**src/rtl/hazard_pkg.sv**
```systemverilog
// Shared types and helpers for the hazard scoreboard: stage-entry record,
// forwarding/tuse constants and the register-match rule.
package hazard_pkg;

  // Storage width for tnew inside a stage entry; TW-wide inputs are zero-extended.
  localparam int unsigned TNEW_W    = 8;
  // Forwarding code meaning "take the register-file / latched value".
  localparam int unsigned FW_RF     = 0;
  // Tuse value meaning the operand is not read.
  localparam int unsigned TUSE_NONE = 4;

  typedef struct packed {
    logic [4:0]        a3;
    logic              we;
    logic [TNEW_W-1:0] tnew;
    logic [4:0]        rs;
    logic [4:0]        rt;
    logic              md;
  } hz_entry_t;

  // A stage produces register r only if it writes a nonzero destination equal to r.
  function automatic logic hz_match(logic [4:0] a3, logic we, logic [4:0] r);
    return we && (a3 == r) && (a3 != 5'd0);
  endfunction

  // Advance an entry one stage: tnew counts down and sticks at zero.
  function automatic hz_entry_t hz_age(hz_entry_t e);
    hz_entry_t a;
    a = e;
    if (a.tnew != '0) a.tnew = a.tnew - 1'b1;
    return a;
  endfunction

endpackage

```
**src/rtl/hazard_scoreboard_if.sv**
```systemverilog
// D-stage request / hazard-response bundle between the pipeline and the scoreboard.
interface hazard_scoreboard_if #(
  parameter int unsigned TW = 3,
  parameter int unsigned FW = 2
);
  logic [4:0]    rs_d;
  logic [4:0]    rt_d;
  logic [TW-1:0] tuse_rs_d;
  logic [TW-1:0] tuse_rt_d;
  logic [4:0]    a3_d;
  logic          we_d;
  logic [TW-1:0] tnew_d;
  logic          md_d;
  logic          mduse_d;
  logic          flush;
  logic          stall;
  logic [FW-1:0] fwd_rs_d;
  logic [FW-1:0] fwd_rt_d;
  logic [FW-1:0] fwd_rs_e;
  logic [FW-1:0] fwd_rt_e;
  logic          md_busy;

  // Pipeline side: presents the D instruction, consumes hazard decisions.
  modport master (
    output rs_d, rt_d, tuse_rs_d, tuse_rt_d, a3_d, we_d, tnew_d, md_d, mduse_d, flush,
    input  stall, fwd_rs_d, fwd_rt_d, fwd_rs_e, fwd_rt_e, md_busy
  );

  // Scoreboard side.
  modport slave (
    input  rs_d, rt_d, tuse_rs_d, tuse_rt_d, a3_d, we_d, tnew_d, md_d, mduse_d, flush,
    output stall, fwd_rs_d, fwd_rt_d, fwd_rs_e, fwd_rt_e, md_busy
  );
endinterface

```
**src/rtl/hazard_fwd_sel.sv**
```systemverilog
// Picks the youngest (lowest-index) stage writing the source register; forwards
// only if that stage already has its result (tnew==0), otherwise falls back to RF.
module hazard_fwd_sel
  import hazard_pkg::*;
#(
  parameter int unsigned NENT  = 3,
  parameter int unsigned FW    = 2,
  parameter int unsigned FIRST = 0  // stage index of ent 0, so code = FIRST + i + 1
) (
  input  logic [4:0]    src_i,
  input  logic [4:0]    a3_i [NENT],
  input  logic          we_i [NENT],
  input  logic          tz_i [NENT],
  output logic [FW-1:0] sel_o
);

  // Scan oldest to youngest so the youngest match overrides; a not-ready young
  // match therefore masks any older ready one.
  always_comb begin
    sel_o = FW'(FW_RF);
    for (int i = int'(NENT) - 1; i >= 0; i--) begin
      if (hz_match(a3_i[i], we_i[i], src_i)) begin
        sel_o = tz_i[i] ? FW'(FIRST + 32'(i) + 1) : FW'(FW_RF);
      end
    end
  end

endmodule

```
**src/rtl/hazard_scoreboard.sv**
```systemverilog
// Tnew/Tuse hazard scoreboard: tracks E/M/W destination info, raises stall and
// selects forwarding sources for the D and E operands, and times mult/div busy.
module hazard_scoreboard
  import hazard_pkg::*;
#(
  parameter int unsigned NSTAGE = 3,
  parameter int unsigned TW     = 3,
  parameter int unsigned MD_LAT = 5,
  parameter int unsigned FW     = $clog2(NSTAGE + 1)
) (
  input  logic              clk,
  input  logic              reset_n,
  hazard_scoreboard_if.slave bus
);

  localparam int unsigned CW = $clog2(MD_LAT + 1);

  hz_entry_t     ent_q [NSTAGE];
  hz_entry_t     ent_d [NSTAGE];
  logic [CW-1:0] md_cnt_q, md_cnt_d;

  logic          stall_rs, stall_rt, stall_md, stall, md_busy;

  logic [4:0]    a3_all [NSTAGE];
  logic          we_all [NSTAGE];
  logic          tz_all [NSTAGE];
  logic [4:0]    a3_old [NSTAGE-1];
  logic          we_old [NSTAGE-1];
  logic          tz_old [NSTAGE-1];

  logic [FW-1:0] fwd_rs_d, fwd_rt_d, fwd_rs_e, fwd_rt_e;

  assign md_busy = (md_cnt_q != '0);

  // Stall when any in-flight producer delivers later than the D operand needs it,
  // or when HI/LO is touched while a mult/div is issuing or running.
  always_comb begin
    stall_rs = 1'b0;
    stall_rt = 1'b0;
    for (int k = 0; k < int'(NSTAGE); k++) begin
      if (hz_match(ent_q[k].a3, ent_q[k].we, bus.rs_d) &&
          (bus.tuse_rs_d != TW'(TUSE_NONE)) &&
          (ent_q[k].tnew > TNEW_W'(bus.tuse_rs_d))) begin
        stall_rs = 1'b1;
      end
      if (hz_match(ent_q[k].a3, ent_q[k].we, bus.rt_d) &&
          (bus.tuse_rt_d != TW'(TUSE_NONE)) &&
          (ent_q[k].tnew > TNEW_W'(bus.tuse_rt_d))) begin
        stall_rt = 1'b1;
      end
    end
    stall_md = bus.mduse_d & (ent_q[0].md | md_busy);
    stall    = stall_rs | stall_rt | stall_md;
  end

  // Flatten entry fields for the selectors: all stages for D, stages 1.. for E.
  always_comb begin
    for (int k = 0; k < int'(NSTAGE); k++) begin
      a3_all[k] = ent_q[k].a3;
      we_all[k] = ent_q[k].we;
      tz_all[k] = (ent_q[k].tnew == '0);
    end
    for (int k = 0; k < int'(NSTAGE) - 1; k++) begin
      a3_old[k] = ent_q[k+1].a3;
      we_old[k] = ent_q[k+1].we;
      tz_old[k] = (ent_q[k+1].tnew == '0);
    end
  end

  // Next pipeline contents: D enters E unless stalled/flushed; older stages age.
  always_comb begin
    ent_d[0] = '0;
    if (!stall && !bus.flush) begin
      ent_d[0].a3   = bus.a3_d;
      ent_d[0].we   = bus.we_d;
      ent_d[0].tnew = TNEW_W'(bus.tnew_d);
      ent_d[0].rs   = bus.rs_d;
      ent_d[0].rt   = bus.rt_d;
      ent_d[0].md   = bus.md_d;
    end
    for (int k = 1; k < int'(NSTAGE); k++) begin
      ent_d[k] = hz_age(ent_q[k-1]);
    end
  end

  // Mult/div busy counter: issue in E reloads, otherwise count down to idle.
  always_comb begin
    md_cnt_d = md_cnt_q;
    if (ent_q[0].md) begin
      md_cnt_d = CW'(MD_LAT);
    end else if (md_cnt_q != '0) begin
      md_cnt_d = md_cnt_q - 1'b1;
    end
  end

  // State registers; reset wipes every in-flight instruction and the counter.
  always_ff @(posedge clk or negedge reset_n) begin
    if (!reset_n) begin
      for (int k = 0; k < int'(NSTAGE); k++) begin
        ent_q[k] <= '0;
      end
      md_cnt_q <= '0;
    end else begin
      for (int k = 0; k < int'(NSTAGE); k++) begin
        ent_q[k] <= ent_d[k];
      end
      md_cnt_q <= md_cnt_d;
    end
  end

  hazard_fwd_sel #(.NENT(NSTAGE), .FW(FW), .FIRST(0)) u_fwd_rs_d (
    .src_i (bus.rs_d),
    .a3_i  (a3_all),
    .we_i  (we_all),
    .tz_i  (tz_all),
    .sel_o (fwd_rs_d)
  );

  hazard_fwd_sel #(.NENT(NSTAGE), .FW(FW), .FIRST(0)) u_fwd_rt_d (
    .src_i (bus.rt_d),
    .a3_i  (a3_all),
    .we_i  (we_all),
    .tz_i  (tz_all),
    .sel_o (fwd_rt_d)
  );

  hazard_fwd_sel #(.NENT(NSTAGE - 1), .FW(FW), .FIRST(1)) u_fwd_rs_e (
    .src_i (ent_q[0].rs),
    .a3_i  (a3_old),
    .we_i  (we_old),
    .tz_i  (tz_old),
    .sel_o (fwd_rs_e)
  );

  hazard_fwd_sel #(.NENT(NSTAGE - 1), .FW(FW), .FIRST(1)) u_fwd_rt_e (
    .src_i (ent_q[0].rt),
    .a3_i  (a3_old),
    .we_i  (we_old),
    .tz_i  (tz_old),
    .sel_o (fwd_rt_e)
  );

  assign bus.stall    = stall;
  assign bus.md_busy  = md_busy;
  assign bus.fwd_rs_d = fwd_rs_d;
  assign bus.fwd_rt_d = fwd_rt_d;
  assign bus.fwd_rs_e = fwd_rs_e;
  assign bus.fwd_rt_e = fwd_rt_e;

endmodule

```
**src/flat_wrapper.sv**
```systemverilog
// flat-port wrapper written by rule: the top's interface ports become plain ports
module hazard_scoreboard_flat import hazard_pkg::*;
#(
  parameter int unsigned NSTAGE = 3,
  parameter int unsigned TW     = 3,
  parameter int unsigned MD_LAT = 5,
  parameter int unsigned FW     = $clog2(NSTAGE + 1)
)
  (clk, reset_n, bus_rs_d, bus_rt_d, bus_tuse_rs_d, bus_tuse_rt_d, bus_a3_d, bus_we_d, bus_tnew_d, bus_md_d, bus_mduse_d, bus_flush, bus_stall, bus_fwd_rs_d, bus_fwd_rt_d, bus_fwd_rs_e, bus_fwd_rt_e, bus_md_busy);
  hazard_scoreboard_if #(.TW(TW), .FW(FW)) bus_i ();
  input  logic clk;
  input  logic reset_n;
  input wire logic [$bits(bus_i.rs_d)-1:0] bus_rs_d;
  input wire logic [$bits(bus_i.rt_d)-1:0] bus_rt_d;
  input wire logic [$bits(bus_i.tuse_rs_d)-1:0] bus_tuse_rs_d;
  input wire logic [$bits(bus_i.tuse_rt_d)-1:0] bus_tuse_rt_d;
  input wire logic [$bits(bus_i.a3_d)-1:0] bus_a3_d;
  input wire logic [$bits(bus_i.we_d)-1:0] bus_we_d;
  input wire logic [$bits(bus_i.tnew_d)-1:0] bus_tnew_d;
  input wire logic [$bits(bus_i.md_d)-1:0] bus_md_d;
  input wire logic [$bits(bus_i.mduse_d)-1:0] bus_mduse_d;
  input wire logic [$bits(bus_i.flush)-1:0] bus_flush;
  output wire logic [$bits(bus_i.stall)-1:0] bus_stall;
  output wire logic [$bits(bus_i.fwd_rs_d)-1:0] bus_fwd_rs_d;
  output wire logic [$bits(bus_i.fwd_rt_d)-1:0] bus_fwd_rt_d;
  output wire logic [$bits(bus_i.fwd_rs_e)-1:0] bus_fwd_rs_e;
  output wire logic [$bits(bus_i.fwd_rt_e)-1:0] bus_fwd_rt_e;
  output wire logic [$bits(bus_i.md_busy)-1:0] bus_md_busy;
  assign bus_i.rs_d = bus_rs_d;
  assign bus_i.rt_d = bus_rt_d;
  assign bus_i.tuse_rs_d = bus_tuse_rs_d;
  assign bus_i.tuse_rt_d = bus_tuse_rt_d;
  assign bus_i.a3_d = bus_a3_d;
  assign bus_i.we_d = bus_we_d;
  assign bus_i.tnew_d = bus_tnew_d;
  assign bus_i.md_d = bus_md_d;
  assign bus_i.mduse_d = bus_mduse_d;
  assign bus_i.flush = bus_flush;
  assign bus_stall = bus_i.stall;
  assign bus_fwd_rs_d = bus_i.fwd_rs_d;
  assign bus_fwd_rt_d = bus_i.fwd_rt_d;
  assign bus_fwd_rs_e = bus_i.fwd_rs_e;
  assign bus_fwd_rt_e = bus_i.fwd_rt_e;
  assign bus_md_busy = bus_i.md_busy;
  hazard_scoreboard #(.NSTAGE(NSTAGE), .TW(TW), .MD_LAT(MD_LAT), .FW(FW)) u_core (.clk(clk), .reset_n(reset_n), .bus(bus_i));
endmodule
```
**config.mk**
```make
export PLATFORM = asap7
export DESIGN_NAME = hazard_scoreboard_flat
export DESIGN_NICKNAME = d
export VERILOG_FILES = /design/src/rtl/hazard_pkg.sv /design/src/rtl/hazard_scoreboard_if.sv /design/src/rtl/hazard_fwd_sel.sv /design/src/rtl/hazard_scoreboard.sv /design/src/flat_wrapper.sv
export SDC_FILE = /design/constraint.sdc
export NUM_CORES = 1
export LEC_CHECK = 0
export BUFFER_PORTS_ARGS = -buffer_cell BUFx2_ASAP7_75t_R
export CELL_PAD_IN_SITES_DETAIL_PLACEMENT = 0
export CELL_PAD_IN_SITES_GLOBAL_PLACEMENT = 1
export CORE_UTILIZATION = 51
export CORNER = TC
export DETAILED_ROUTE_END_ITERATION = 8
export GPL_TIMING_DRIVEN = 1
export HOLD_SLACK_MARGIN = 12.0
export PLACE_DENSITY = 0.9
export SLEW_MARGIN = 20
export SYNTH_ARGS = -nofsm -noshare
export SYNTH_HDL_FRONTEND = slang
export SYNTH_SLANG_ARGS = --single-unit
```
**constraint.sdc**
```tcl
# times in ps, capacitances in fF
create_clock -name clk -period 510 [get_ports clk]
set_input_delay 102 -clock clk [delete_from_list [all_inputs] [get_ports clk]]
set_output_delay 102 -clock clk [all_outputs]
set_load 3 [all_outputs]
```
**asap7_excerpts/config.mk**
```make
# Some lines of asap7/config.mk
# The design's config.mk overrides what is set with ?=.
export DONT_USE_CELLS          = *x1p*_ASAP7* *xp*_ASAP7*
export DONT_USE_CELLS          += SDF* ICG*
export IO_PLACER_H             ?= M4
export IO_PLACER_V             ?= M5
export MIN_ROUTING_LAYER       ?= M2
export MIN_CLK_ROUTING_LAYER   ?= M4
export MAX_ROUTING_LAYER       ?= M7
```
**asap7_excerpts/tech.lef**
```lef
# Some lines of asap7/lef/asap7_tech_1x_201209.lef
LAYER M1
  TYPE ROUTING ;
  DIRECTION VERTICAL ;
  PITCH 0.036 ;
  WIDTH 0.018 ;
END M1
LAYER M2
  TYPE ROUTING ;
  DIRECTION HORIZONTAL ;
  WIDTH 0.018 ;
  PITCH 0.045 0.036 ;
END M2
LAYER M3
  TYPE ROUTING ;
  DIRECTION VERTICAL ;
  PITCH 0.036 ;
  WIDTH 0.018 ;
END M3
LAYER M4
  TYPE ROUTING ;
  DIRECTION HORIZONTAL ;
  PITCH 0.048 ;
  WIDTH 0.024 ;
END M4
LAYER M5
  TYPE ROUTING ;
  DIRECTION VERTICAL ;
  PITCH 0.048 ;
  WIDTH 0.024 ;
END M5
LAYER M6
  TYPE ROUTING ;
  DIRECTION HORIZONTAL ;
  PITCH 0.064 ;
  WIDTH 0.032 ;
END M6
LAYER M7
  TYPE ROUTING ;
  DIRECTION VERTICAL ;
  PITCH 0.064 ;
  WIDTH 0.032 ;
  TYPE ROUTING ;
  DIRECTION VERTICAL ;
END M7
# Some lines of asap7/lef/asap7sc7p5t_28_R_1x_220121a.lef
SITE asap7sc7p5t
  CLASS CORE ;
  SIZE 0.054 BY 0.270 ;
END asap7sc7p5t
```
**asap7_excerpts/setRC.tcl**
```tcl
# Some lines of asap7/setRC.tcl
# kohm/um and fF/um, for estimates until the routed wires are extracted.
set_layer_rc -layer M2 -resistance 4.62311E-02 -capacitance 1.84542E-01
set_layer_rc -layer M3 -resistance 3.63251E-02 -capacitance 1.53955E-01
set_layer_rc -layer M4 -resistance 2.03083E-02 -capacitance 1.89434E-01
set_layer_rc -layer M5 -resistance 1.93005E-02 -capacitance 1.71593E-01
set_layer_rc -layer M6 -resistance 1.18619E-02 -capacitance 1.76146E-01
set_layer_rc -layer M7 -resistance 1.25311E-02 -capacitance 1.47030E-01
set_wire_rc -signal -resistance 3.23151E-02 -capacitance 1.73323E-01
set_wire_rc -clock -resistance 5.13971E-02 -capacitance 1.44549E-01
```
**asap7_excerpts/cells.lib**
```liberty
/* An excerpt, not the whole library; the values are those that the flow read. It holds, for a
   selection of cell families, the type with the most instances after synthesis (run 1). Some cells
   of the worst setup path after layout (run 1) are included. Some of that path's arcs have their
   delay table, with only the index points near the path's slews and loads. Where several tables fit
   an arc's edges, the slowest sets its delay; tables that set no delay on this path are left out.
   Further tables are examples, with their first few index points only. Units and nominal
   conditions, the same in each file, are given once. Everything else is left out. */
/* asap7/lib/NLDM/asap7sc7p5t_INVBUF_RVT_TT_nldm_220122.lib.gz */
library (asap7sc7p5t_INVBUF_RVT_TT_nldm_211120) {
  delay_model : table_lookup;
  capacitive_load_unit (1,ff);
  leakage_power_unit : "1pW";
  time_unit : "1ps";
  voltage_unit : "1V";
  input_threshold_pct_fall : 50;
  input_threshold_pct_rise : 50;
  nom_temperature : 25;
  nom_voltage : 0.7;
  output_threshold_pct_fall : 50;
  output_threshold_pct_rise : 50;
  slew_lower_threshold_pct_fall : 10;
  slew_lower_threshold_pct_rise : 10;
  slew_upper_threshold_pct_fall : 90;
  slew_upper_threshold_pct_rise : 90;
  operating_conditions (PVT_0P7V_25C) {
    process : 1;
    temperature : 25;
    voltage : 0.7;
  }
  lu_table_template (delay_template_7x7_x1) {
    variable_1 : input_net_transition;
    variable_2 : total_output_net_capacitance;
  }
  cell (BUFx2_ASAP7_75t_R) {
    area : 0.0729;
    pin (Y) {
      direction : output;
      function : "A";
      timing () {
        related_pin : "A";
        timing_sense : positive_unate;
        timing_type : combinational;
        cell_rise (delay_template_7x7_x1) {
          index_1 ("10, 20");
          index_2 ("2.88, 5.76");
          values ( \
            "22.2233, 28.3809", \
            "25.515, 31.5351" \
          );
        }
      }
    }
    pin (A) {
      direction : input;
      capacitance : 0.534279;
      rise_capacitance : 0.534279;
      fall_capacitance : 0.53423;
    }
  }
  cell (INVx1_ASAP7_75t_R) {
    area : 0.04374;
    leakage_power () {
      value : 51.1588;
    }
    pin (Y) {
      direction : output;
      function : "!A";
    }
    pin (A) {
      direction : input;
      capacitance : 0.619928;
      rise_capacitance : 0.619928;
      fall_capacitance : 0.619647;
    }
  }
}
/* asap7/lib/NLDM/asap7sc7p5t_OA_RVT_TT_nldm_211120.lib.gz */
library (asap7sc7p5t_OA_RVT_TT_nldm_211120) {
  lu_table_template (delay_template_7x7_x1) {
    variable_1 : input_net_transition;
    variable_2 : total_output_net_capacitance;
  }
  cell (OA211x2_ASAP7_75t_R) {
    area : 0.11664;
    pin (Y) {
      direction : output;
      function : "(A1 * B * C) + (A2 * B * C)";
      timing () {
        related_pin : "C";
        timing_sense : positive_unate;
        timing_type : combinational;
        when : "(A1 * A2 * B)";
        cell_fall (delay_template_7x7_x1) {
          index_1 ("5, 10, 20");
          index_2 ("1.44, 2.88");
          values ( \
            "37.0058, 41.0607", \
            "38.6479, 42.7264", \
            "42.104, 46.1781" \
          );
        }
      }
    }
    pin (A1) {
      direction : input;
      capacitance : 0.488092;
      rise_capacitance : 0.483123;
      fall_capacitance : 0.488092;
    }
    pin (A2) {
      direction : input;
      capacitance : 0.516908;
      rise_capacitance : 0.516651;
      fall_capacitance : 0.516908;
    }
    pin (B) {
      direction : input;
      capacitance : 0.393812;
      rise_capacitance : 0.393812;
      fall_capacitance : 0.387549;
    }
    pin (C) {
      direction : input;
      capacitance : 0.404454;
      rise_capacitance : 0.404454;
      fall_capacitance : 0.395856;
    }
  }
  cell (OA21x2_ASAP7_75t_R) {
    area : 0.10206;
    leakage_power () {
      value : 177.822;
    }
    pin (Y) {
      direction : output;
      function : "(A1 * B) + (A2 * B)";
    }
    pin (A1) {
      direction : input;
      capacitance : 0.554684;
      rise_capacitance : 0.547145;
      fall_capacitance : 0.554684;
    }
    pin (A2) {
      direction : input;
      capacitance : 0.584891;
      rise_capacitance : 0.583924;
      fall_capacitance : 0.584891;
    }
    pin (B) {
      direction : input;
      capacitance : 0.572654;
      rise_capacitance : 0.572654;
      fall_capacitance : 0.565111;
    }
  }
}
/* asap7/lib/NLDM/asap7sc7p5t_SEQ_RVT_TT_nldm_220123.lib */
library (asap7sc7p5t_SEQ_RVT_TT_nldm_220123) {
  power_lut_template (passive_power_template_7x1) {
    variable_1 : input_transition_time;
  }
  cell (DFFASRHQNx1_ASAP7_75t_R) {
    area : 0.37908;
    leakage_power () {
      value : 288.555;
    }
    pin (QN) {
      direction : output;
      function : "IQN";
    }
    pin (CLK) {
      direction : input;
      capacitance : 0.462899;
      rise_capacitance : 0.462899;
      fall_capacitance : 0.461096;
      internal_power () {
        when : "(!D * !RESETN * !SETN * !QN)";
        rise_power (passive_power_template_7x1) {
          index_1 ("5, 10");
          values ( \
            "0.267014, 0.264108" \
          );
        }
      }
    }
    pin (D) {
      direction : input;
      capacitance : 0.561679;
      rise_capacitance : 0.561679;
      fall_capacitance : 0.558755;
    }
    pin (RESETN) {
      direction : input;
      capacitance : 0.73979;
      rise_capacitance : 0.73979;
      fall_capacitance : 0.737324;
    }
    pin (SETN) {
      direction : input;
      capacitance : 1.07945;
      rise_capacitance : 1.07724;
      fall_capacitance : 1.07945;
    }
    ff (IQN,IQNN) {
      clear : "!SETN";
      clocked_on : "CLK";
      next_state : "!D";
      preset : "!RESETN";
    }
  }
}
/* asap7/lib/NLDM/asap7sc7p5t_SIMPLE_RVT_TT_nldm_211120.lib.gz */
library (asap7sc7p5t_SIMPLE_RVT_TT_nldm_211120) {
  lu_table_template (delay_template_7x7_x1) {
    variable_1 : input_net_transition;
    variable_2 : total_output_net_capacitance;
  }
  power_lut_template (power_template_7x7_x1) {
    variable_1 : input_transition_time;
    variable_2 : total_output_net_capacitance;
  }
  cell (AND4x2_ASAP7_75t_R) {
    area : 0.11664;
    leakage_power () {
      value : 141.391;
    }
    pin (Y) {
      direction : output;
      function : "(A * B * C * D)";
    }
    pin (A) {
      direction : input;
      capacitance : 0.594102;
      rise_capacitance : 0.593134;
      fall_capacitance : 0.594102;
    }
    pin (B) {
      direction : input;
      capacitance : 0.551155;
      rise_capacitance : 0.551155;
      fall_capacitance : 0.540222;
    }
    pin (C) {
      direction : input;
      capacitance : 0.548683;
      rise_capacitance : 0.548683;
      fall_capacitance : 0.536434;
    }
    pin (D) {
      direction : input;
      capacitance : 0.565816;
      rise_capacitance : 0.565816;
      fall_capacitance : 0.553128;
    }
  }
  cell (OR4x1_ASAP7_75t_R) {
    area : 0.10206;
    pin (Y) {
      direction : output;
      function : "(A) + (B) + (C) + (D)";
      timing () {
        related_pin : "B";
        timing_sense : positive_unate;
        timing_type : combinational;
        cell_fall (delay_template_7x7_x1) {
          index_1 ("5, 10, 20");
          index_2 ("0.72, 1.44, 2.88");
          values ( \
            "34.338, 38.4063, 45.0185", \
            "35.3552, 39.434, 46.0291", \
            "37.5363, 41.6042, 48.1986" \
          );
        }
      }
    }
    pin (A) {
      direction : input;
      capacitance : 0.596175;
      rise_capacitance : 0.596175;
      fall_capacitance : 0.592498;
    }
    pin (B) {
      direction : input;
      capacitance : 0.551855;
      rise_capacitance : 0.541074;
      fall_capacitance : 0.551855;
    }
    pin (C) {
      direction : input;
      capacitance : 0.547777;
      rise_capacitance : 0.537029;
      fall_capacitance : 0.547777;
    }
    pin (D) {
      direction : input;
      capacitance : 0.567232;
      rise_capacitance : 0.554792;
      fall_capacitance : 0.567232;
    }
  }
  cell (XNOR2x2_ASAP7_75t_R) {
    area : 0.16038;
    leakage_power () {
      value : 236.537;
    }
    pin (Y) {
      direction : output;
      function : "(A * B) + (!A * !B)";
      timing () {
        related_pin : "B";
        timing_sense : negative_unate;
        timing_type : combinational;
        when : "!A";
        cell_fall (delay_template_7x7_x1) {
          index_1 ("40, 80");
          index_2 ("1.44, 2.88");
          values ( \
            "42.1618, 45.8018", \
            "47.7911, 51.4048" \
          );
        }
      }
      internal_power () {
        related_pin : "B";
        when : "!A";
        rise_power (power_template_7x7_x1) {
          index_1 ("5, 10, 20");
          index_2 ("1.44, 2.88");
          values ( \
            "0.489691, 0.497529", \
            "0.485732, 0.493245", \
            "0.479902, 0.487415" \
          );
        }
      }
    }
    pin (A) {
      direction : input;
      capacitance : 0.972655;
      rise_capacitance : 0.968393;
      fall_capacitance : 0.972655;
    }
    pin (B) {
      direction : input;
      capacitance : 0.940348;
      rise_capacitance : 0.940348;
      fall_capacitance : 0.83577;
    }
  }
}
```
# Yosys cells after proc, flatten, opt, wreduce, memory -nomap -nowiden
# Cells that the tools add are included.
dict set report word_totals {
  memories 0
  register_bits 56
  elab_cells 107
  ramBits 0
  latchBits 0
  mem_bits_ro 0
  output_inout_bits 10
}
dict set report classes {
  bitwise_logic 4
  muxes 24
  div 0
  n_reduce_logical 45
  multipliers 0
  n_shift 0
  n_lt_le_gt_ge 6
  eq_ne 12
  n_addsub 3
}
# cell n
set ops {}
lappend ops {{5-bit == test} 10}
lappend ops {{8-bit by 3-bit > comparator with 1-bit output} 6}
lappend ops {{1-bit logical AND} 33}
lappend ops {{25-bit 2-to-1 mux} 1}
lappend ops {{8-bit logical NOT} 3}
lappend ops {{2-bit 2-to-1 mux} 12}
lappend ops {{8-bit 2-to-1 mux} 2}
lappend ops {{8-bit nonzero test} 2}
lappend ops {{8-bit by 1-bit subtractor with 8-bit output (second input constant)} 2}
lappend ops {{5-bit nonzero test} 3}
lappend ops {{1-bit 2-to-1 mux} 7}
lappend ops {{3-bit 2-to-1 mux} 2}
lappend ops {{3-bit inequality test (second input constant)} 2}
lappend ops {{1-bit bitwise OR} 3}
lappend ops {{3-bit nonzero test} 1}
lappend ops {{3-bit by 1-bit subtractor with 3-bit output (second input constant)} 1}
lappend ops {{1-bit logical NOT} 2}
lappend ops {{2-bit nonzero test} 1}
lappend ops {{1-bit bitwise AND} 1}

# Logic depth before layout (Yosys ltp)
# Gate-level depths: netlist (run 1).
dict set report depth {
  ltp_word 13
  mapped_depth 8
  mapped_depth_nobuf 6
}

# Cells and area by module
# A second synthesis (run 1) with hierarchy kept.
dict set report hier_totals {
  hier_cells 332
  area_unflattened_um2 47.735
}
# module area_per_inst_um2 n_inst cells_each seq_area_each_um2
set by_module_without_submodules {}
lappend by_module_without_submodules {hazard_scoreboard 33.534 1 212 15.542}
lappend by_module_without_submodules {{hazard_fwd_sel at u_core.u_fwd_rs_d ...} 4.126 2 37 0.000}
lappend by_module_without_submodules {{hazard_fwd_sel at u_core.u_fwd_rs_e ...} 2.974 2 23 0.000}

# Worst setup path after synthesis (run 1)
# OpenSTA, ideal clock, no wires.
dict set report synth_timing {
  kind {input to output}
  startpoint {input port bus_tuse_rs_d[0]}
  endpoint {output port bus_stall}
  path_stages 8
  setup_slack_ps 90.1
  t_arrival_ps 317.9
  n_path_buf 2
  cell_sequence {BUFx2 > OR3x1 > OA211x2 > OR2x2 > AO21x1 > OA211x2 > BUFx6f > NAND2x1}
}
dict set report synth_via {
  elab_chain_cells 8
}
# item line
set synth_lines {}
lappend synth_lines {{start: declaration} flat_wrapper.sv:15} ;# input wire logic [$bits(bus_i.tuse_rs_d)-1:0] bus_tuse_rs_d;
lappend synth_lines {{branches (longest 5 deep; another with 8-bit by 3-bit > comparator with 1-bit output)} -}
lappend synth_lines {{1-bit 2-to-1 mux (*)} hazard_scoreboard.sv:41} ;# if (hz_match(ent_q[k].a3, ent_q[k].we, bus.rs_d) &&
lappend synth_lines {{1-bit bitwise OR (*) (2 in series)} hazard_scoreboard.sv:53} ;# stall = stall_rs | stall_rt | stall_md;
lappend synth_lines {{end: declaration} flat_wrapper.sv:23} ;# output wire logic [$bits(bus_i.stall)-1:0] bus_stall;
# Every way passes the cells marked *.

# Final worst setup path (run 1)
dict set report layout_timing {
  startpoint {register u_core.ent_q (netlist bit u_core.a3_all[10])}
  endpoint {output port bus_stall}
}
dict set report layout_via {
  elab_chain_cells 10
}
# item line
set layout_lines {}
lappend layout_lines {{start: declaration} hazard_scoreboard.sv:18} ;# hz_entry_t ent_q [NSTAGE];
lappend layout_lines {{start signal: indexed assignment} hazard_scoreboard.sv:105} ;# ent_q[k] <= ent_d[k];
lappend layout_lines {{5-bit == test} hazard_pkg.sv:23} ;# return we && (a3 == r) && (a3 != 5'd0);
lappend layout_lines {{1-bit logical AND (2 in series)} hazard_pkg.sv:23}
lappend layout_lines {{1-bit logical AND (on tied branches)} {hazard_scoreboard.sv:41, hazard_scoreboard.sv:46}}
lappend layout_lines {{1-bit logical AND (on tied branches)} {hazard_scoreboard.sv:42, hazard_scoreboard.sv:47}}
lappend layout_lines {{1-bit 2-to-1 mux (on tied branches) (3 in series)} {hazard_scoreboard.sv:41, hazard_scoreboard.sv:46}}
lappend layout_lines {{1-bit bitwise OR (*) (2 in series)} hazard_scoreboard.sv:53}
# Mark *: on every way between the ends. The rest lies on a longest branch, timed or not.

# Cells and area after synthesis (run 1), for the excerpt's cell types
# cell n area_um2
set synth_cell_usage {}
lappend synth_cell_usage {DFFASRHQNx1 42 15.921}
lappend synth_cell_usage {XNOR2x2 35 5.613}
lappend synth_cell_usage {INVx1 26 1.137}
lappend synth_cell_usage {AND4x2 20 2.333}
lappend synth_cell_usage {OA21x2 13 1.327}
lappend synth_cell_usage {BUFx2 7 0.510}
lappend synth_cell_usage {OA211x2 5 0.583}
lappend synth_cell_usage {OR4x1 2 0.204}
lappend synth_cell_usage {{other types (26)} 106 11.577}
lappend synth_cell_usage {{all cells} 256 39.206}

# Cell delays on the worst setup path of the routed design (run 1)
# Extracted parasitics: loads include the wires, and delays are computed at the effective capacitance, not at the whole load.
dict set report layout_launch {
  kind {register to output}
  launch_clk_at_ps 57.7
}
# cell arc edge_in_out wire_delay_in_ps input_transition_ps load_cap_fF cell_delay_ps t_out_ps
set layout_arcs {}
lappend layout_arcs {DFFASRHQNx1 {CLK -> QN} {rise -> rise} 0.0 46.0 4.51 84.4 142.1}
lappend layout_arcs {XNOR2x2 {B -> Y} {rise -> fall} 1.0 55.5 0.70 42.5 185.6}
lappend layout_arcs {OR3x1 {C -> Y} {fall -> fall} 0.1 9.9 1.13 31.1 216.7}
lappend layout_arcs {OR4x1 {B -> Y} {fall -> fall} 0.2 14.8 2.56 45.5 262.4}
lappend layout_arcs {AO21x1 {B -> Y} {fall -> fall} 0.3 27.4 0.46 25.1 287.8}
lappend layout_arcs {OA211x2 {C -> Y} {fall -> fall} 0.0 8.3 1.89 39.3 327.1}
lappend layout_arcs {NAND2x1 {B -> Y} {fall -> rise} 0.1 17.1 0.81 12.8 340.0}
lappend layout_arcs {BUFx2 {A -> Y} {rise -> rise} 0.1 16.5 3.26 25.0 365.1}
dict set report layout_path_end {
  t_arrival_ps 365.4
  required_ps 408.0
  setup_slack_ps 42.6
}

==> metrics.cfg, run 1 <==
[run_status]
status = finished clean

[grt]
gr-total-overflow = 0
grt_pass1_vias = 2523
grt_first_pass_wirelength_um = 1220
grt_max_degree = 43
grtUsageTotal_pct = 8.44

[worst_hold_path]
hp-class = reg2reg

[logic_synthesis]
netlist_area_um2 = 39.2
netlist-cell-type-count = 34
postSynthAreaPerCell_um2 = 0.153
ys_seq_area_share_pct = 40.6
netlist_instances = 256
yosys_warnings = 1
ys_async_sr_fraction_pct = 100
synth-seq-cells = 42
ys.flop_type = DFFASRHQNx1

[cts]
cts_resized = 0
cts_root_buf = BUFx2
clkSinkCount = 42
clock_latency_ps = 59
postCtsSetupBuffers = 0
hold_buffers = 0
cts_buffers = 5
cts_tree = done
htree_levels = 2
clockBufferDepth = 2
cts.clk_slew.worst_paths_ps = 46

[sta]
fin_skew_ps = 7.49
period_share_pct = 91.7
setup_tns_ps = 0
period_minus_slack_ps = 467
hold_viol_final = 0
slew_headroom_pct = 42.4
finalSetupViolations = 0
rsz0062_at_grt = no
fmax_mhz = 2140
slew_viol_final = 0
worst_slew_pin_slew_ps = 184

[setup_path]
cp_top_family = simple AND/OR/NAND/NOR gates
crit_required_ps = 408
critPathMaxFanout = 4
critPathSlowestCell = DFFASRHQNx1
critPathKind = reg2out
start_kind = flip-flop
critPathCaptureType = primary output
path_cells = XNOR2x2, OR3x1, OR4x1, AO21x1, OA211x2, NAND2x1, BUFx2
crit_buf_inv = 1
cp_slowest_stage_delay_ps = 84
crit_arrival_ps = 365

[detailed_routing]
drtIter0Drc = 42
drt_wl_total_um = 742
post-route-drc-count = 0
dr.pass1.iters = 3
drt-wirelength-per-cell_um = 1.87
via_per_inst = 6.56
postRouteAntennaNets = 0
vias = 2605

[placement]
dp_hpwl_um = 578
post_dp_cell_area_um2 = 44.6
io_buffer_count = 39
globalplace.congestion = 0.583

[power_and_ir_drop]
power_mw = 0.272
vdd_drop_max_mv = 1.39
leakage_nw = 29.8
pwr_density_cell_nw_per_um2 = 6000

[job]
drv_cap = 0

[finish]
final_area_um2 = 45.3
synthToLayoutAreaGrowth_pct = 15.5
drive_above_1_share_pct = 46.5
layout.nets = 362
diodes = 0

[floorplanning]
die_x_um = 10.8
ioPinCount = 40
dieArea_um2 = 116
core_um2 = 75.1
initial_utilization_pct = 52.2
rows = 32
die_h_um = 10.8

-- path summary, 6_finish.rpt --
path | start | end | slack [ps] | cells after the start
max | u_core.a3_all[10] | bus_stall | 43 | 7
min | u_core.ent_d[44] | u_core.ent_d[19] | 47 | 1
max reg2reg | u_core.a3_all[5] | u_core.ent_q[62] | 154 | 7
min reg2reg | u_core.ent_d[44] | u_core.ent_d[19] | 47 | 1
max in group asynchronous | reset_n | u_core.md_cnt_q[0] | 398 | 1
min in group asynchronous | reset_n | u_core.a3_all[1] | 69 | 1
-- cells in the mapped netlist (all sizes together), types with 7 or more instances --
cell type	instances	area, µm²
DFFASRHQN	42	15.9
XNOR2	35	5.61
AND4	28	3.15
INV	26	1.14
XOR2	15	2.41
BUF	13	1.30
OA21	13	1.33
AO21	11	0.962
NAND2	11	0.962
OR3	10	0.875
AND2	7	0.612
OR2	7	0.612
-- cells by family after synthesis --
kind of cell             share of synthesized area [%]
XOR/XNOR                                          20.5
flip-flops                                        40.6
AND/OR/NAND/NOR                                   21.5
AO/OA/AOI/OAI                                     10.7
other                                            0.223
adder cells (fa/ha/maj)                          0.335
buffers and inverters                             6.21
-- final cells by class --
cell class	count	area [µm²]
Sequential cell	42	15.9
Fill cell	404	29.8
Clock inverter	3	0.350
Tie cell	43	1.88
Inverter	26	1.14
Timing Repair Buffer	41	3.02
Clock buffer	5	0.365
Multi-Input combinational cell	173	20.8
Tap cell	64	1.87
-- sequential cells by signal (all words and copies together), names as in the netlist --
register / cells
u_core.ent_d: 13
u_core.md_cnt_q: 3
u_core.a3_all: 15
u_core.ent_q: 11
-- routing by layer --
| metal | vias up | routed length (µm) | part of all wire (%) | track usage, % |
|---|---|---|---|---|
| M7 | - | 0 | 0 | 0 |
| M2 | 1459 | 264 | 36 | 19.2 |
| M4 | 29 | 62 | 8.4 | 2.08 |
| M6 | 0 | 0 | 0 | 0 |
| M3 | 130 | 383 | 52 | 17.2 |
| M1 | 987 | - | - | - |
| M5 | 0 | 32 | 4.3 | 2.68 |
-- per-stage QoR --
stage               setup slack (ps)  util, %  cells  hold WS, ps
floorplan                       90.1        -    297         50.8
global placement                69.0     59.4    389         52.5
detailed placement              67.1     59.4    389         53.3
CTS                             40.6     60.3    397         47.0
global route                    30.2     60.3    397         45.7
finish                          42.6     60.3    397         46.8
-- layout by cell type (no fill, tap or decap), types with 7 or more instances in the layout --
cell and instances:
AND2x2 7, AND4x1 8, AND4x2 20, AO21x1 11, BUFx2 44, DFFASRHQNx1 42, INVx1 26, NAND2x1 11
OA21x2 13, OR2x2 7, OR3x1 10, TIEHIx1 42, XNOR2x2 35, XOR2x2 15
-- report_power, final --
part / internal [mW] / switching (mW)
combinational: 0.0631 / 0.0448
sequential: 0.0886 / 0.0226
clock: 0.0144 / 0.0382
No activity file was read; power rests on OpenSTA's default activity.
==> run 2: changes to the inputs <==
--- a/config.mk
+++ b/config.mk
@@ -6,6 +6,7 @@
 export NUM_CORES = 1
 export LEC_CHECK = 0
 export BUFFER_PORTS_ARGS = -buffer_cell BUFx2_ASAP7_75t_R
+export CAP_MARGIN = 30
 export CELL_PAD_IN_SITES_DETAIL_PLACEMENT = 0
 export CELL_PAD_IN_SITES_GLOBAL_PLACEMENT = 1
 export CORE_UTILIZATION = 51
==> constraint.sdc (replaced) <==
# times in ps, capacitances in fF
create_clock -name clk -period 610 [get_ports clk]
set_input_delay 122 -clock clk [delete_from_list [all_inputs] [get_ports clk]]
set_output_delay 122 -clock clk [all_outputs]
set_load 3 [all_outputs]
==> run 2 against run 1 <==
Register-to-register slack improved by 93 ps; sequential cell count unchanged; design area decreased by 0.13%; clock skew decreased by 0.70 ps; die area unchanged; critical endpoint unchanged.
==> metrics.cfg, run 2 (same netlist as run 1, synthesis figures left out) <==
[sta]
finalSetupViolations = 0  ; unchanged
slew_viol_final = 0  ; unchanged
hold_viol_final = 0  ; unchanged
slew_headroom_pct = 43.8  ; +1.3 points
setup_tns_ps = 0  ; unchanged
fin_skew_ps = 6.79  ; -0.698 ps
period_minus_slack_ps = 527
timing.hold.ws_ps = 43.5  ; -3.30 ps
period_share_pct = 86.5
layout_setup_ws_ps = 82.5  ; +39.9 ps
worst_slew_pin_slew_ps = 180  ; -4.27 ps
rsz0062_at_grt = no
fmax_mhz = 1900

[detailed_routing]
vias = 2624  ; +0.73%
wl_m4_um = 61  ; -1.6%
postRouteAntennaNets = 0  ; unchanged
top_layer = M5
dr_wl_m3_um = 379  ; -1.0%
drtIter0Drc = 29  ; -31%
drt-wirelength-per-cell_um = 1.83  ; -2.3%
dr.pass1.iters = 3  ; unchanged
wl_m2_um = 260  ; -1.5%
drt_wl_total_um = 723  ; -2.6%
via_per_inst = 6.63  ; +0.98%
post-route-drc-count = 0  ; unchanged

[placement]
globalplace.congestion = 0.586  ; +0.53%
dp_slack_ps = 91.4  ; +24.4 ps
dp_hpwl_um = 567  ; -1.8%
post_dp_cell_area_um2 = 44.5  ; -0.20%
io_buffer_count = 39  ; unchanged
placedCellCount = 388  ; -0.26%

[setup_path]
critPathCaptureType = primary output
rr_endpoint = u_core.a3_all[10]
path_cells = XNOR2x2, OR3x1, OR4x1, AO21x1, OA211x2, NAND2x1, BUFx2
r2r_slack_ps = 247  ; +93 ps
cp_slowest_stage_delay_ps = 86  ; +2 ps
critPathMaxFanout = 21  ; +17
crit_arrival_ps = 405  ; +40 ps
critPathKind = reg2out
critPathSlowestCell = DFFASRHQNx1
reg2reg_depth = 7  ; unchanged
crit_required_ps = 488  ; +80 ps
start_kind = flip-flop
reg2reg_from = u_core.a3_all[9]

[cts]
cts_resized = 0  ; unchanged
postCtsSetupBuffers = 0  ; unchanged
cts_buffers = 5  ; unchanged
clockBufferDepth = 2  ; unchanged
htree_levels = 2  ; unchanged
clock_latency_ps = 57  ; -2 ps
cts_root_buf = BUFx2
hold_buffers = 0  ; unchanged
cts_tree = done
clkSinkCount = 42  ; unchanged
cts.clk_slew.worst_paths_ps = 44  ; -2 ps

[power_and_ir_drop]
swShare_pct = 37.2  ; -1.6 points
pwr-share-seq_pct = 41.0  ; about the same
leakage_nw = 29.8  ; -0.26%
pwr-share-comb_pct = 39.2  ; -0.5 points
p_int_mw = 0.142  ; -15%
pwr_density_cell_nw_per_um2 = 5000  ; -17%
vdd_drop_max_mv = 1.30  ; -6.8%
p_sw_mw = 0.0842  ; -20%
clkPwrFrac_pct = 19.8  ; +0.4 points

[worst_hold_path]
hp-class = reg2reg
min_to = u_core.ent_d[19]
holdPathStages = 1  ; unchanged
hold_start = u_core.ent_d[44]

[finish]
final_area_um2 = 45.2  ; -0.13%
largest_reg_flops = 15  ; unchanged
multi_input_area_um2 = 20.8  ; unchanged
register_area_um2 = 15.9  ; unchanged
layout.nets = 361  ; -0.28%
fillCellCount = 422  ; +4.5%
diodes = 0  ; unchanged
drive_above_1_share_pct = 46.4  ; -0.16 points
layout.cells.most_common = BUFx2
layoutNonFillerInstCount = 396  ; -0.25%
final_cell_mix = BUFx2 (44), DFFASRHQNx1 (42), TIEHIx1 (42)
synthToLayoutAreaGrowth_pct = 15.4

[grt]
grt_first_pass_wirelength_um = 1140  ; -6.3%
grtUsageTotal_pct = 7.95  ; -0.48 points
grt_pass1_vias = 2457  ; -2.6%
gr-total-overflow = 0  ; unchanged
grt_max_degree = 43  ; unchanged

[floorplanning]
dieArea_um2 = 116  ; unchanged
die_h_um = 10.8  ; unchanged
rows = 32  ; unchanged
initial_utilization_pct = 52.2  ; unchanged
core_um2 = 75.1  ; unchanged
die_x_um = 10.8  ; unchanged
ioPinCount = 40  ; unchanged

[job]
drv_cap = 0  ; unchanged

[run_status]
status = finished clean

## run 2: through the flow
stage               util (%)  power, mW
detailed placement      59.2      0.183
global placement        59.2      0.183
finish                  60.2      0.226
global route            60.2      0.233
CTS                     60.2      0.226
floorplan                  -      0.171
## run 2: layer usage
metal,track usage [%],vias up
M7,0,-
M6,0,0
M5,2.20,0
M4,2.40,24
M3,16.4,144
M2,17.8,1471
M1,-,985
## run 2: worst max path at each step
stage                      startpoint   endpoint  slack (ps)  cells after the start
floorplan            bus_tuse_rs_d[0]  bus_stall         150                      8
global placement          bus_rs_d[0]  bus_stall          93                      8
detailed placement        bus_rs_d[0]  bus_stall          91                      8
CTS                 u_core.a3_all[10]  bus_stall          89                      7
global route        u_core.a3_all[13]  bus_stall          78                      7
finish              u_core.a3_all[10]  bus_stall          83                      7
## run 2: power by group through the flow
stage	Combinational, mW	Sequential (mW)	Clock [mW]
2_1_floorplan	0.0808	0.0901	0
5_1_grt	0.0927	0.0938	0.0468
6_report	0.0887	0.0928	0.0447
3_3_place_gp	0.0880	0.0947	0
4_1_cts	0.0887	0.0926	0.0451
3_5_place_dp	0.0886	0.0949	0
## run 2: area by class of cell
type | count | area share [%]
clock inverters | 2 | 0.451
well taps | 64 | 4.13
flip-flops and latches | 42 | 35.2
tie cells | 43 | 4.16
clock buffers | 6 | 1.19
repair buffers | 40 | 6.48
inverters | 26 | 2.51
multi-input cells | 173 | 45.9
## run 2: critical path: cells and delay by family, from the launching register on
kind,cells,cell delay [ps]
flops,1,86
xor+xnor,1,43
compound gates,2,90
simple gates,3,98
buf+inv,1,27
==> run 3: changes to the inputs <==
--- a/config.mk
+++ b/config.mk
@@ -5,16 +5,18 @@
 export SDC_FILE = /design/constraint.sdc
 export NUM_CORES = 1
 export LEC_CHECK = 0
+export ABC_AREA = 1
 export BUFFER_PORTS_ARGS = -buffer_cell BUFx2_ASAP7_75t_R
 export CAP_MARGIN = 30
 export CELL_PAD_IN_SITES_DETAIL_PLACEMENT = 0
 export CELL_PAD_IN_SITES_GLOBAL_PLACEMENT = 1
-export CORE_UTILIZATION = 51
+export CORE_MARGIN = 1
+export CORE_UTILIZATION = 40
 export CORNER = TC
 export DETAILED_ROUTE_END_ITERATION = 8
 export GPL_TIMING_DRIVEN = 1
 export HOLD_SLACK_MARGIN = 12.0
-export PLACE_DENSITY = 0.9
+export PLACE_DENSITY = 0.73
 export SLEW_MARGIN = 20
 export SYNTH_ARGS = -nofsm -noshare
 export SYNTH_HDL_FRONTEND = slang
==> run 3 against run 2 <==
Combinational power up 30%; maximum frequency up 14%; register-to-register slack worse by 20 ps; hold slack better by 13 ps; non-clock buffer count unchanged; design area up 22%; largest power group is now combinational logic; core utilization down 14 points; global-route usage down 1.1 points; via count up 9.5%; sequential share of layout area down 6.2 points; clock power about the same.
==> metrics.cfg, run 3 <==
[run_status]
status = finished clean

[placement]
io_buffer_count = 39  ; unchanged
placedCellCount = 476  ; +23%
post_dp_cell_area_um2 = 54.3  ; +22%
dp_slack_ps = 153  ; +62.1 ps
globalplace.congestion = 0.565  ; -3.6%
dp_hpwl_um = 705  ; +24%

[logic_synthesis]
yosys_warnings = 1  ; unchanged
yosysTopAreaCell = DFFASRHQNx1
ys_seq_area_share_pct = 32.4  ; -8.2 points
ys_top_cells_by_area = DFFASRHQNx1 (32%), NOR3x2 (12%), XNOR2x2 (7.5%), NOR2x1 (6.6%), NAND2x1 (5.2%)
synthSimpleGateAreaFrac_pct = 34.0  ; +12 points
synth_xor_area_share_pct = 13.2  ; -7.2 points
netlist.area_leader.share_pct = 32.4  ; -8.2 points
netlist_instances = 331  ; +29%
yosysMostFrequentCell = INVx1
synthTopCellsByCount = INVx1 (48), DFFASRHQNx1 (42), NOR2x1 (37)
synth_compound_area_share_pct = 11.2  ; +0.51 points
synth_comb_area_leader = simple AND/OR/NAND/NOR gates
postSynthAreaPerCell_um2 = 0.148  ; -3.0%
ys_async_sr_fraction_pct = 100  ; unchanged
ys.flop_type = DFFASRHQNx1
netlist_area_um2 = 49.1  ; +25%
synth-seq-cells = 42  ; unchanged
synth_fa_ha_area_share_pct = 0  ; -0.33 points
netlist-cell-type-count = 34  ; unchanged

[sta]
fin_skew_ps = 3.60  ; -3.19 ps
period_minus_slack_ps = 462  ; -65.4 ps
layout_setup_ws_ps = 148  ; +65.4 ps
rsz0062_at_grt = no
finalSetupViolations = 0  ; unchanged
slew_viol_final = 0  ; unchanged
worst_slew_pin_slew_ps = 242  ; +62.5 ps
setup_tns_ps = 0  ; unchanged
hold_viol_final = 0  ; unchanged
slew_headroom_pct = 24.2  ; -20 points
period_share_pct = 75.7  ; -11 points
fmax_mhz = 2160  ; +14%

[cts]
clockBufferDepth = 2  ; unchanged
cts_root_buf = BUFx4
cts_resized = 0  ; unchanged
cts_tree = done
htree_levels = 2  ; unchanged
cts_buffers = 5  ; unchanged
postCtsSetupBuffers = 0  ; unchanged
hold_buffers = 0  ; unchanged
cts.clk_slew.worst_paths_ps = 23  ; -21 ps
clock_latency_ps = 57  ; about the same
clkSinkCount = 42  ; unchanged

[setup_path]
reg2reg_from = u_core.a3_all[6]
critPathMaxFanout = 8  ; -62%
cp_slowest_stage_delay_ps = 107  ; +21 ps
crit_arrival_ps = 340  ; -65 ps
cp_common_cell = NAND2x2
critPathCaptureType = primary output
crit_buf_inv = 1  ; unchanged
cp_top_family = simple AND/OR/NAND/NOR gates
crit_required_ps = 488  ; about the same
critPathKind = reg2out
start_kind = flip-flop
crit_start = u_core.a3_all[6]
critPathSlowestCell = DFFASRHQNx1
path_cells = NAND2x2, NOR2x2, NAND2x2, AND5x1, NAND2x1, OAI21x1, BUFx2

[detailed_routing]
vias = 2873  ; +9.5%
post-route-drc-count = 0  ; unchanged
drt-wirelength-per-cell_um = 1.83  ; +0.26%
via_per_inst = 5.94  ; -10%
dr.pass1.iters = 3  ; unchanged
drt_wl_total_um = 886  ; +23%
drtIter0Drc = 70  ; +140%
postRouteAntennaNets = 0  ; unchanged

[grt]
grtUsageTotal_pct = 6.85  ; -1.1 points
grt_pass1_vias = 2749  ; +12%
grt_first_pass_wirelength_um = 1420  ; +24%
gr-total-overflow = 0  ; unchanged
grt_max_degree = 43  ; unchanged

[worst_hold_path]
hold_start = u_core.md_cnt_q[2]
hp-class = reg2reg

[floorplanning]
ioPinCount = 40  ; unchanged
die_h_um = 13.1  ; +22%
die_x_um = 13.1  ; +22%
dieArea_um2 = 171  ; +48%
initial_utilization_pct = 41.3  ; -11 points
rows = 40  ; +25%
core_um2 = 119  ; +58%

[finish]
diodes = 0  ; unchanged
drive_above_1_share_pct = 33.9  ; -12 points
layout.cells.most_common = INVx1
synthToLayoutAreaGrowth_pct = 11.9
final_cell_mix = INVx1 (48), DFFASRHQNx1 (42), TIEHIx1 (42)
final_area_um2 = 55.0  ; +22%
layoutNonFillerInstCount = 484  ; +22%
largest_reg_flops = 15  ; unchanged
layout.nets = 433  ; +20%

[power_and_ir_drop]
pwr_density_cell_nw_per_um2 = 4590  ; -8.2%
leakage_nw = 32.9  ; +11%
vdd_drop_max_mv = 1.50  ; +16%

[job]
drv_cap = 0  ; unchanged

-- run 3: cell types whose count changed after synthesis, sizes merged, moves of 9 or more --
cell   previous run  this run
NOR2              5        40
INV              26        55
AND4             28         1
NOR3              0        25
NAND2            11        34
OAI21             3        14
AOI21             1        10
XNOR2            35        26
-- run 3: layout make-up --
cell class                 count  area (µm²)
clock buffer                   7       0.656
inverter                      55        2.51
tap                           80        2.33
fill                         641        64.0
tie                           43        1.88
clock inverter                 1      0.0729
multi-input combinational    216        28.7
timing repair buffer          40        2.93
sequential                    42        15.9
-- run 3: kinds of logic (layout without fill, tap and decap cells) --
kind of cell	Yosys count	in the layout
buffers and inverters	71	103
DFF	42	42
and+or+nand+nor	130	130
other	2	43
AOI/OAI and AO/OA	46	46
xor gates and xnor gates	40	40
-- run 3: path summary, 6_finish.rpt --
path,endpoint,slack [ps],depth (start not counted)
setup / recovery,bus_fwd_rs_e[1],148,7
hold / removal,u_core.md_cnt_q[2],56,1
setup reg to reg,u_core.ent_d[33],227,9
hold reg to reg,u_core.md_cnt_q[2],56,1
max in group asynchronous,u_core.a3_all[4],472,1
min in group asynchronous,u_core.md_cnt_q[1],96,1
-- run 3: power breakdown --
group	switching [mW]	total, mW	internal (mW)	leakage, nW
sequential	0.0194	0.0929	0.0735	6.53
clock	0.0262	0.0450	0.0188	0.810
combinational	0.0629	0.115	0.0516	25.6
-- run 3: metal layers --
metal | GRT usage, % | wire length (µm) | vias to the layer above
M1 | - | - | 1102
M2 | 17.2 | 392 | 1647
M3 | 12.8 | 405 | 109
M4 | 1.90 | 66 | 15
M5 | 1.86 | 21 | 0
M6 | 0 | 0 | 0
M7 | 0 | 0 | -
-- run 3: through the flow --
step	power [mW]	hold WS, ps	utilization (%)
floorplan	0.199	54.8	-
global placement	0.209	57.1	45.6
detailed placement	0.210	57.3	45.6
CTS	0.255	56.5	46.2
global route	0.263	58.3	46.2
finish	0.252	56.1	46.2
